$ cat src/rtl/rc5_pkg.sv
// Shared RC5-16 constants, FSM state type and helpers for key schedule and round engine.
package rc5_pkg;

  localparam int unsigned W          = 16;
  localparam int unsigned MAX_ROUNDS = 16;
  localparam int unsigned C_WORDS    = 8;
  localparam int unsigned T_MAX      = 2 * (MAX_ROUNDS + 1);

  localparam logic [W-1:0] P16 = 16'hB7E1;
  localparam logic [W-1:0] Q16 = 16'h9E37;

  typedef enum logic [1:0] {
    StIdle,
    StInit,
    StMix,
    StDone
  } rc5_state_e;

  function automatic logic [W-1:0] rotl16(input logic [W-1:0] x, input logic [3:0] amt);
    logic [2*W-1:0] dbl;
    dbl = {x, x} << amt;
    return dbl[2*W-1:W];
  endfunction

  // t = 2*(r_eff+1), r saturating at MAX_ROUNDS.
  function automatic logic [5:0] table_depth(input logic [4:0] r);
    logic [4:0] r_eff;
    r_eff = (r > 5'd16) ? 5'd16 : r;
    return {r_eff, 1'b0} + 6'd2;
  endfunction

  // Index of the final mix iteration: 3*max(t,8) - 1.
  function automatic logic [6:0] mix_last(input logic [5:0] t);
    logic [6:0] m;
    m = (t < 6'd8) ? 7'd8 : {1'b0, t};
    return m + m + m - 7'd1;
  endfunction

endpackage

$ cat src/rtl/rc5_mix_unit.sv
// One RC5 key-mix iteration: the chained add/rotate path producing A' and B'.
module rc5_mix_unit
  import rc5_pkg::*;
(
  input  logic [W-1:0] s_i,
  input  logic [W-1:0] l_j,
  input  logic [W-1:0] a,
  input  logic [W-1:0] b,
  output logic [W-1:0] a_new,
  output logic [W-1:0] b_new
);

  logic [W-1:0] a_sum;
  logic [W-1:0] ab_sum;
  logic [W-1:0] b_sum;

  always_comb begin
    a_sum  = s_i + a + b;
    a_new  = rotl16(a_sum, 4'd3);
    ab_sum = a_new + b;
    b_sum  = l_j + ab_sum;
    b_new  = rotl16(b_sum, ab_sum[3:0]);
  end

endmodule

$ cat src/rtl/rc5_key_expand.sv
// RC5-16 key schedule: expands a 128-bit key into S[0..t-1] and exposes it on a read port.
module rc5_key_expand
  import rc5_pkg::*;
(
  input  logic           clk,
  input  logic           rst,
  input  logic           start,
  input  logic [4:0]     num_rounds,
  input  logic [127:0]   key,
  output logic           busy,
  output logic           done,
  output logic           key_valid,
  output logic [5:0]     table_size,
  input  logic [5:0]     s_rd_addr,
  output logic [W-1:0]   s_rd_data
);

  rc5_state_e state_q, state_d;

  logic [W-1:0] s_q [T_MAX];
  logic [W-1:0] l_q [C_WORDS];

  logic [5:0]   i_q;
  logic [2:0]   j_q;
  logic [6:0]   k_q;
  logic [6:0]   k_last_q;
  logic [5:0]   t_q;
  logic [W-1:0] a_q;
  logic [W-1:0] b_q;
  logic [W-1:0] init_prev_q;
  logic         key_valid_q;

  logic [W-1:0] init_word;
  logic [W-1:0] a_new;
  logic [W-1:0] b_new;
  logic         i_wrap;

  rc5_mix_unit u_mix (
    .s_i   (s_q[i_q]),
    .l_j   (l_q[j_q]),
    .a     (a_q),
    .b     (b_q),
    .a_new (a_new),
    .b_new (b_new)
  );

  assign i_wrap    = (i_q == t_q - 6'd1);
  assign init_word = (i_q == 6'd0) ? P16 : init_prev_q + Q16;

  always_comb begin
    state_d = state_q;
    unique case (state_q)
      StIdle:  if (start) state_d = StInit;
      StInit:  if (i_wrap) state_d = StMix;
      StMix:   if (k_q == k_last_q) state_d = StDone;
      StDone:  state_d = StIdle;
      default: state_d = StIdle;
    endcase
  end

  always_ff @(posedge clk) begin
    if (rst) begin
      state_q     <= StIdle;
      key_valid_q <= 1'b0;
      t_q         <= '0;
      k_last_q    <= '0;
      i_q         <= '0;
      j_q         <= '0;
      k_q         <= '0;
      a_q         <= '0;
      b_q         <= '0;
      init_prev_q <= '0;
    end else begin
      state_q <= state_d;
      unique case (state_q)
        StIdle: begin
          if (start) begin
            t_q         <= table_depth(num_rounds);
            k_last_q    <= mix_last(table_depth(num_rounds));
            key_valid_q <= 1'b0;
            i_q         <= '0;
            j_q         <= '0;
            k_q         <= '0;
            a_q         <= '0;
            b_q         <= '0;
          end
        end
        StInit: begin
          init_prev_q <= init_word;
          i_q         <= i_wrap ? 6'd0 : i_q + 6'd1;
        end
        StMix: begin
          a_q <= a_new;
          b_q <= b_new;
          i_q <= i_wrap ? 6'd0 : i_q + 6'd1;
          j_q <= j_q + 3'd1;
          k_q <= k_q + 7'd1;
        end
        StDone: key_valid_q <= 1'b1;
        default: ;
      endcase
    end
  end

  // Table storage carries no reset; key_valid gates every read.
  always_ff @(posedge clk) begin
    if (!rst) begin
      unique case (state_q)
        StIdle: begin
          if (start) begin
            for (int n = 0; n < C_WORDS; n++) begin
              l_q[n] <= key[W*n +: W];
            end
          end
        end
        StInit: s_q[i_q] <= init_word;
        StMix: begin
          s_q[i_q] <= a_new;
          l_q[j_q] <= b_new;
        end
        default: ;
      endcase
    end
  end

  always_comb begin
    s_rd_data = '0;
    if (key_valid_q && (s_rd_addr < t_q)) begin
      s_rd_data = s_q[s_rd_addr];
    end
  end

  assign busy       = (state_q == StInit) || (state_q == StMix);
  assign done       = (state_q == StDone);
  assign key_valid  = key_valid_q;
  assign table_size = t_q;

endmodule

$ cat config.mk
export PLATFORM = asap7
export DESIGN_NAME = rc5_key_expand
export DESIGN_NICKNAME = d
export VERILOG_FILES = /design/src/rtl/rc5_pkg.sv /design/src/rtl/rc5_mix_unit.sv /design/src/rtl/rc5_key_expand.sv
export SDC_FILE = /design/constraint.sdc
export NUM_CORES = 1
export LEC_CHECK = 0
export BUFFER_PORTS_ARGS = -buffer_cell BUFx2_ASAP7_75t_R
export CAP_MARGIN = 25
export CORE_MARGIN = 1
export CORE_UTILIZATION = 55
export CORNER = BC
export CTS_BUF_LIST = BUFx8_ASAP7_75t_R
export DETAILED_ROUTE_END_ITERATION = 10
export PLACE_DENSITY_LB_ADDON = 0.25
export SLEW_MARGIN = 20
export SYNTH_ARGS = -nofsm -noshare
export SYNTH_HDL_FRONTEND = slang
export SYNTH_SLANG_ARGS = --single-unit
$ cat constraint.sdc
# times in ps, capacitances in fF
create_clock -name clk -period 1030 [get_ports clk]
set_input_delay 206 -clock clk [delete_from_list [all_inputs] [get_ports clk]]
set_output_delay 206 -clock clk [all_outputs]
set_load 0.5 [all_outputs]
Yosys cells after proc, flatten, opt, wreduce, memory -nomap -nowiden
Memories as Yosys holds them, arrays and structs flattened. A register that Yosys moved wholly into a read port is not among the register bits.
Cells that the tools add are included.
{ "word_totals": {"register_bits": 80, "ramBits": 672, "input_bits": 142, "out_inout_bits": 25, "wordCells": 90, "memories": 2} }
{ "classes": {"n_addsub": 13, "magnitude_cmp": 3, "eq_ne": 8, "shifts": 1, "n_mux": 38, "bitwise_logic": 1, "n_reduce_logical": 14} }
{ "memory_table": {"columns": ["memory", "words", "word_bits", "read_ports", "rd_ports_with_merged_regs", "write_ports", "line", "text"], "rows": [
  ["s_q", 34, 16, 2, 1, 1, "rc5_key_expand.sv:20", "logic [W-1:0] s_q [T_MAX];"],
  ["l_q", 8, 16, 1, 1, 8, "rc5_key_expand.sv:21", "logic [W-1:0] l_q [C_WORDS];"]
]} }
{ "op_table": {"columns": ["cell", "count"], "rows": [
  ["two-way mux 16 bit", 5],
  ["adder 16 bit", 4],
  ["one-hot mux 16 bit (2 select lines)", 2],
  ["<< shifter 32 x 4 -> 32 bit", 1],
  ["two-way mux 6 bit", 5],
  ["adder 16 bit, second input constant", 1],
  ["OR reduction 16 bit", 1],
  ["one-hot mux 7 bit (2 select lines)", 1],
  ["two-way mux 1 bit", 12],
  ["two-way mux 3 bit", 4],
  ["one-hot mux 6 bit (2 select lines)", 1],
  ["one-hot mux 2 bit (4 select lines)", 1],
  ["AND reduction 2 bit", 4],
  ["adder 6 x 6 -> 7 bit", 1],
  ["adder 7 x 1 -> 7 bit, second input constant", 1],
  ["adder 7 x 6 -> 7 bit", 1],
  ["equality test 7 bit", 1],
  ["two-way mux 7 bit", 1],
  ["subtractor 7 x 1 -> 7 bit, second input constant", 1],
  ["adder 6 x 1 -> 6 bit, second input constant", 1],
  ["adder 6 x 2 -> 6 bit, second input constant", 1],
  ["equality test 6 bit", 1],
  ["zero test 6 bit", 1],
  ["< comparator 6 x 4 -> 1 bit, second input constant", 1],
  ["other kinds (18)", 25]
]} }

Longest topological paths before layout
Gate-level depths: netlist of run 1.
{ "depth": {"depth_word": 8, "depth_mapped": 43} }

Hierarchy
From an unflattened synthesis of run 1, not the netlist that was laid out.
{ "hier_totals": {"hier_cells": 5803, "hier_area_um2": 693.323} }
{ "modules_own_cells": {"columns": ["module", "instances", "cells_each", "area_per_inst_um2", "seq_area_each_um2"], "rows": [
  ["rc5_key_expand", 1, 5052, 607.913, 221.616],
  ["rc5_mix_unit", 1, 751, 85.410, 0.000]
]} }

Least setup slack after synthesis of run 1
No wires, ideal clock.
{ "synth_path": {"kind": "flip-flop to flip-flop", "start": "reg (tool-made name)", "end": "mem l_q[4][14]", "setup_ps": 10.1, "t_arrival_ps": 1008.1, "t_required_ps": 1019.9, "path_slack_ps": 11.8, "path_stages_with_launch": 42, "synth_period_minus_slack_ps": 1018.2, "path_cell_list": "DFFHQNx1 > BUFx2 > BUFx2 > BUFx2 > BUFx2 > NOR2x1 > AO21x1 > AO21x1 > OA211x2 > OR3x1 > AND3x1 > AO21x1 > FAx1 > XOR2x2 > OA211x2 > OA211x2 > OA211x2 > OR2x6 > (+6 left out) > INVx1 > AO21x1 > OA211x2 > AND4x1 > AOI21x1 > AND5x2 > AO32x1 > AOI211x1 > OA31x2 > AO21x2 > AO21x1 > AO221x1 > BUFx6f > AND3x1 > AO21x2 > BUFx6f > OR2x2 > OA211x2"} }
{ "synth_rtl": {"columns": ["element", "line"], "rows": [
  ["end, declared", "rc5_key_expand.sv:21"]
]} }

==> results.txt, run 1 <==
- Arr. time, crit path: 1078 ps
- The die covers 1470 sq um.
- Pin count of the biggest net entering global routing: 142
* Sort of element at the start of the critical path: register
- Min Clock Period, post-route: 1014 ps
- The flow ran to the end, and the final reports show no timing, DRC or antenna violations.
- After detailed routing, the number of vias per cell comes to 8.99.
- Routability congestion estimate: 0.629
- Max-cap violations in this run came to 0.
- The number of global-route vias before repair was 49,475.
- In this run the clock root is driven by a BUFx8.
- Count of warnings emitted by yosys: 1
- After clock tree synthesis, the clock-pin slew on the worst setup and hold paths is 12 ps.
- Fin nets: 6,252
* Clock buffer count from CTS: 91
* Gate Count Post-Synth: 6,237
- Compared with the post-synthesis result, the final layout area differs by 2.85%.
- Sw Share: 0.478
- GRT Resource Usage Total: 0.163
- Number of antenna repair diodes: 0
- Slowest CP cell: DFFHQNx3
- M3 global-route usage: 0.340
* Logic gate share of total power: 0.718
- Sequential element share of the synthesized area: 0.306
* Largest voltage drop on the vdd net: 18.5 mV
- Synth Area per Inst: 0.116 sq um
- For this run, the leading register cell type out of synthesis is DFFHQNx1.
* P per Cell Area: 11,400 nW/um^2
- Slew HR: 0.198
- Layout Cells excl Fill: 6,493
- Number of violations reported at the end of detailed-routing iteration 0: 1,763
- Wire length per cell after detailed routing: 3.21 microns
- Fin util: 0.568
- Static Leakage: 0.525 uW
* Via count: 58,374
- Share of power burned in the clock network: 0.112
* Actual slew at the worst max-slew pin: 257 ps
- The floorplan has 134 rows.
- Final Hold Slack: 35.9 ps
- Synthesized Nets: 6,399
- In the synthesized netlist the async set-or-reset flop fraction comes to 0.
- Antenna violation net count after detailed routing: 0
* Starting utilization of the core area: 0.552
- In the global route stage, M2 resource usage came out at 0.368.
- Summed over all nets, the switching power comes to 4060 uW.
- Counting along the longest clock path gives a buffer depth of 3.
- Maximum fanout along the worst path: 65
- Endpoints failing hold: 0
* Final period utilization: 0.984
- Number of distinct library cells after synthesis: 51
- The floorplan step set the die height to 38.3 microns.
* First-pass GRT wire length: 29.8 mm
- Setup violations remaining at the end of the flow were counted as 0.
- Max-slew violations: 0
- CTS H-tree lvls: 3
- On the worst path, the slowest cell contributes a delay of 58 ps.
- The total overflow left after global routing is 0.
* Grt peak-use layer: M2
- Post-route setup TNS: 0 ps
- Category of the most critical setup path: reg2reg
- For this design, the sink count on the clock tree is 760.
- CTS tree: done
- The share of total power dissipated in sequential elements is 0.170.
* HPWL after detailed placement: 13.8 mm
- At the worst endpoint, the required time is 1094 ps.
- Total routed wirelength: 20.8 mm
* Core area: 1310 sq um
* DR DRC count: 0
- Cell internal power was estimated by the tool at 4430 uW.
- For this run, global-route usage on M4 was measured as 0.0460.
- Once placement completed, the tool counted placed cells totaling 6,321.
- Type of destination of the critical path: register
- The number of hold buffers added after CTS was 0.
- Number of search-and-repair iterations in the first detailed-routing pass: 5
- The later pin in the worst-skew pair is clocked with a latency of 80 ps.
* Clock Skew: 8.77 ps
* Max frequency: 0.987 GHz
- Proportion of layout cells with a drive suffix above 1: 0.356
- The synthesized netlist occupies a cell area of 725 sq um.
- In this design, the critical path's most frequently occurring cell is OA211x2.
* Port-buffer cells: 165
- During I/O placement, the number of pins put on the boundary was 167.
- The worst hold path belongs to the class reg2reg.
- Counting flops and latches in the post-synthesis netlist gives 760.
- The floorplan step set the die width to 38.3 microns.
==> metrics by stage <==
stage	instance area, sq um	power (uW)	setup slack (ps)
floorplan	725	6750	11.8
global placement	719	7300	8.14
detailed placement	720	7340	1.65
CTS	744	8270	2.63
global route	746	8690	-1.74
finish	746	8490	16.5
==> final cells by class <==
type,count,area (sq um)
multi-input combinational,4378,440
tie,1,0.0437
inverter,568,24.9
timing repair buffer,290,26.1
clock buffer,114,19.9
fill,6973,567
tap,336,9.80
sequential,760,222
clock inverter,46,3.59
==> Yosys cell counts, types with 12 or more instances <==
| master | instances | area, sq um |
|---|---|---|
| MAJx2 | 25 | 3.28 |
| AND4x1 | 34 | 3.47 |
| OR4x1 | 20 | 2.04 |
| AO21x1 | 742 | 64.9 |
| AND2x2 | 393 | 34.4 |
| XOR2x2 | 24 | 3.85 |
| FAx1 | 20 | 4.08 |
| OR3x1 | 324 | 28.3 |
| OA31x2 | 15 | 3.28 |
| XNOR2x2 | 75 | 12.0 |
| AO32x1 | 27 | 3.15 |
| DFFHQNx1 | 760 | 222 |
| BUFx2 | 516 | 37.6 |
| NAND2x1 | 813 | 71.1 |
| AOI21x1 | 128 | 14.9 |
| AO211x2 | 12 | 2.80 |
| OAI21x1 | 45 | 5.25 |
| AOI211x1 | 29 | 5.07 |
| OA211x2 | 682 | 79.5 |
| OR2x2 | 115 | 10.1 |
| AND3x1 | 133 | 11.6 |
| INVx1 | 568 | 24.8 |
| OAI22x1 | 20 | 2.92 |
| AO221x1 | 22 | 3.21 |
| OA21x2 | 383 | 39.1 |
| NOR2x1 | 220 | 19.2 |
==> worst paths after layout <==
kind / start / cells past startpoint / slack (ps) / end
worst max register to register: register / 37 / 16 / l_q[3][2]
worst min-delay path: a_q[8] / 1 / 36 / a_q[8]
worst max-delay path: register / 37 / 16 / l_q[3][2]
worst min register to register: a_q[8] / 1 / 36 / a_q[8]
==> metal layers <==
metal,wire length (microns),share of wire,up-vias
M7,19,0.00091,-
M5,728,0.035,16
M3,10200,0.49,4973
M6,38,0.0018,4
M1,-,-,21030
M2,6830,0.33,31830
M4,3010,0.14,521
==> power groups by stage <==
stage	combinational (uW)	clock [uW]	sequential, uW
floorplan	5300	0	1460
global placement	5820	0	1480
detailed placement	5860	0	1480
CTS	5880	948	1450
global route	6250	986	1450
finish	6090	952	1450
==> flip-flops by register name (all words and copies together) (netlist names), named ones only <==
signal and cells:
b_q 16, i_q 6, k_last_q 7, j_q 3, k_q 7, key_valid 1, s_q 544, init_prev_q 16
l_q 128, table_size 5, state_q 2, a_q 16
==> critical path, delay by kind of cell, from the launching register on <==
kind,cells,cell delay (ps)
compound gates,17,436
fa+ha+maj,6,186
buf+inv,5,93
flops,1,58
simple gates,9,200
==> layout by cell type (no fill, tap or decap), types with 7 or more instances in the layout <==
cell type,count
DFFHQNx1,756
BUFx8,114
XNOR2x2,75
AOI211x1,29
AO22x1,7
NOR3x1,7
OA21x2,383
FAx1,20
AOI21x1,128
AO21x2,7
AOI22x1,9
BUFx6f,24
BUFx2,163
INVx2,13
OA211x2,682
NOR2x1,219
NAND2x1,813
NAND3x1,9
INVx1,590
OR3x1,324
BUFx3,93
XOR2x2,24
OA31x2,15
OR2x2,115
AND3x1,133
AO211x2,12
OAI22x1,20
AND4x1,34
AO21x1,742
AND2x2,392
OR4x1,20
MAJx2,25
AO31x2,9
OAI21x1,45
AO221x1,17
AO32x1,27
==> logic make-up after synthesis <==
| logic type | count (synthesis) | share of synthesized area |
|---|---|---|
| buffers and inverters | 1098 | 0.0882 |
| other | 1 | 0.0000603 |
| adder cells (fa/ha/maj) | 45 | 0.0102 |
| AO/OA/AOI/OAI | 2147 | 0.318 |
| XOR/XNOR | 100 | 0.0221 |
| flip-flops | 760 | 0.306 |
| AND/OR/NAND/NOR | 2086 | 0.256 |
==> what timing repair did <==
action                     CTS  global route
gates resized for setup      0             6
setup endpoints to repair    0           144
setup buffers                0             7
hold endpoints to repair     0             0
Note: power is estimated with default switching activity, not from simulation.
==> run 2: changes to the inputs <==
- CORE_UTILIZATION: 55 -> 34
==> run 2 against run 1 <==
Net effect:
- flip-flop and latch count stayed put
- global-route usage decreased by 4.8 points
- hold slack worse by 0.40 ps
- critical path type unchanged
- routed wire length grew 12%
- die area rose by 58%
- sequential share of layout area is 0.27 points lower
- design area rose by 0.92%
- via count increased by 0.39%
- critical endpoint is now l_q[7][2]
==> results.txt, run 2 (same netlist as run 1, synthesis figures left out) <==
- Final Setup Violations: 0
* Internal power contribution: 4470 uW
* Total routed wirelength: 23.3 mm
- Proportion of layout cells with a drive suffix above 1: 0.359
- Most frequent cells in the layout: NAND2x1 (813), DFFHQNx1 (757), AO21x1 (742)
* Chip Width: 48.2 microns
- Dividing the final minimum period by the clock period gives 0.991.
* CTS H-tree lvls: 3
* Category of the most critical setup path: reg2reg
* Endpoints failing hold: 0
- For this design, the slowest cell found on the critical path is DFFHQNx3.
* Core area: 2120 sq um
- Logic gate share of total power: 0.717
* Min Clock Period, post-route: 1021 ps
- Detailed routing inserted a total of 58,604 vias.
* Die footprint: 2320 sq um
- Max-cap check violation count: 0
* Sum of overflow across all layers after global routing: 0
* Placed Instance Area: 725 sq um
- The worst setup path is captured at a register.
* Starting utilization of the core area: 0.343
- In the routed layout, each cell is associated on average with a via count of 8.86.
- Summed over all nets, the half-perimeter wirelength after detailed placement is 15.7 mm.
- Wire length per cell after detailed routing: 3.53 microns
- STA puts the critical path data required time at 1096 ps.
- The first global-routing pass estimated 32.2 mm of wire.
- DR WL M3: 11.4 mm
- The congestion estimate from routability-driven global placement came to 0.609.
* Fin nets: 6,276
- In this run the worst hold path is classified as reg2reg.
- In this run, the number of DRC markers left after iteration 0 of detailed routing was 1,388.
* P per Cell Area: 11,500 nW/um^2
* Largest registers in the final layout: s_q x544, l_q x128
* Status: finished clean
* Area grow syn2layout: 3.80%
* Static Leakage: 0.529 uW
- DR DRC count: 0
- For this design the total switching power over the nets is 4190 uW.
- Number of search-and-repair iterations in the first detailed-routing pass: 6
- Port-buffer cells: 165
- Latest clock arrival within the worst-skew pair: 82 ps
- Slew HR: 0.232
* Maximum single-stage delay on the critical path: 52 ps
* Final std cell area, no fill: 753 sq um
* Register ranked first by flip-flop count: s_q
- Max frequency: 0.980 GHz
- In the global route stage, overall resource usage came out at 0.115.
- For this design, the CTS-stage hold fixing added 0 buffers.
* DR WL M4: 2.40 mm
* Actual slew at the worst max-slew pin: 246 ps
* Share of power burned in the clock network: 0.116
- Vias in the first global route: 48,897
- Clock buffer count from CTS: 97
- Sort of element at the start of the critical path: register
- Antenna violation net count after detailed routing: 0
- Unrepaired setup endpoints after global routing: false
- Register share of total power: 0.167
- TritonCTS built the clock tree.
- Leading cell type in the layout, fill and taps excluded: NAND2x1
- Number of top-level pins: 167
- The number of pins exceeding their max-slew limit in the final report was 0.
* Sw Share: 0.484
- Clock Skew: 9.80 ps
* Bufs on Longest Clock Path: 3
* Maximum fanout along the worst path: 29
- The die is 48.2 microns tall.
- After clock tree synthesis, the clock-pin slew on the worst setup and hold paths is 13 ps.
* Most frequent cell on the critical path: OA211x2
* Arr. time, crit path: 1086 ps
- WL M2: 8.84 mm
- After layout, the design draws a total of 8660 uW.
* Number of antenna repair diodes: 0
- The initialized floorplan defines 170 standard-cell rows.
- Largest register FFs: 544
* Clock sink total: 760
* Largest voltage drop on the vdd net: 11.1 mV
* Clock root buffer master: BUFx8
- Pin count of the biggest net entering global routing: 93
[run 2: changes by cell type in the layout (fill, tap and decap cells not counted), moves of 3 or more]
cell,change
AO221x2,+4
INVx1,+3
INVx4,+3
BUFx8,+9
BUFx6f,+16
INVx3,-3
[run 2: final timing paths]
kind / slack (ps) / startpoint / depth (start not counted) / end
worst min-delay path: 36 / a_q[6] / 1 / a_q[6]
worst max-delay path: 9 / register / 38 / l_q[7][2]
worst max register to register: 9 / register / 38 / l_q[7][2]
worst min register to register: 36 / a_q[6] / 1 / a_q[6]
[run 2: final cells by class]
cell class | instances | area, sq um
Fill cell | 10254 | 1360
Multi-Input combinational cell | 4381 | 440
Sequential cell | 760 | 222
Timing Repair Buffer | 305 | 28.5
Inverter | 568 | 24.9
Clock buffer | 123 | 21.5
Tap cell | 426 | 12.4
Clock inverter | 47 | 3.28
Tie cell | 1 | 0.0437
[run 2: power groups by stage]
| stage | clock network, uW | logic [uW] | registers (uW) |
|---|---|---|---|
| 2_1_floorplan | 0 | 5300 | 1460 |
| 3_3_place_gp | 0 | 5890 | 1480 |
| 3_5_place_dp | 0 | 5910 | 1480 |
| 4_1_cts | 1010 | 5950 | 1450 |
| 5_1_grt | 1050 | 6380 | 1450 |
| 6_report | 1000 | 6210 | 1450 |
[run 2: timing repair]
item	in CTS	in global routing
resized for setup	5	13
endpoints found under the hold margin	0	0
pin swaps	1	13
setup buffers	1	9
gates cloned	0	3
endpoints found under the setup margin	115	144
[run 2: layer usage]
metal	GRT usage	up-vias
M7	0	-
M6	0	2
M5	0.0235	10
M4	0.0298	467
M3	0.237	3866
M2	0.267	33166
M1	-	21093
[run 2: worst max-delay path, delay by kind of cell (launching register included)]
kind                     cells  cell delay [ps]
flip-flops                   1               52
XOR/XNOR                     1               23
buffers and inverters        5               92
AND/OR/NAND/NOR             10              233
AO/OA/AOI/OAI               18              443
adder cells (fa/ha/maj)      4              125
[run 2: metrics by stage]
step	utilization	cells	hold slack (ps)	TNS (ps)	setup WS, ps
finish	0.356	6611	35.5	0	9.14
global route	0.356	6611	36.7	0	1.77
CTS	0.354	6593	35.6	0	2.04
detailed placement	0.342	6422	35.3	-992	-22.1
global placement	0.342	6416	35.2	-697	-18.4
floorplan	-	6237	34.0	0	11.8
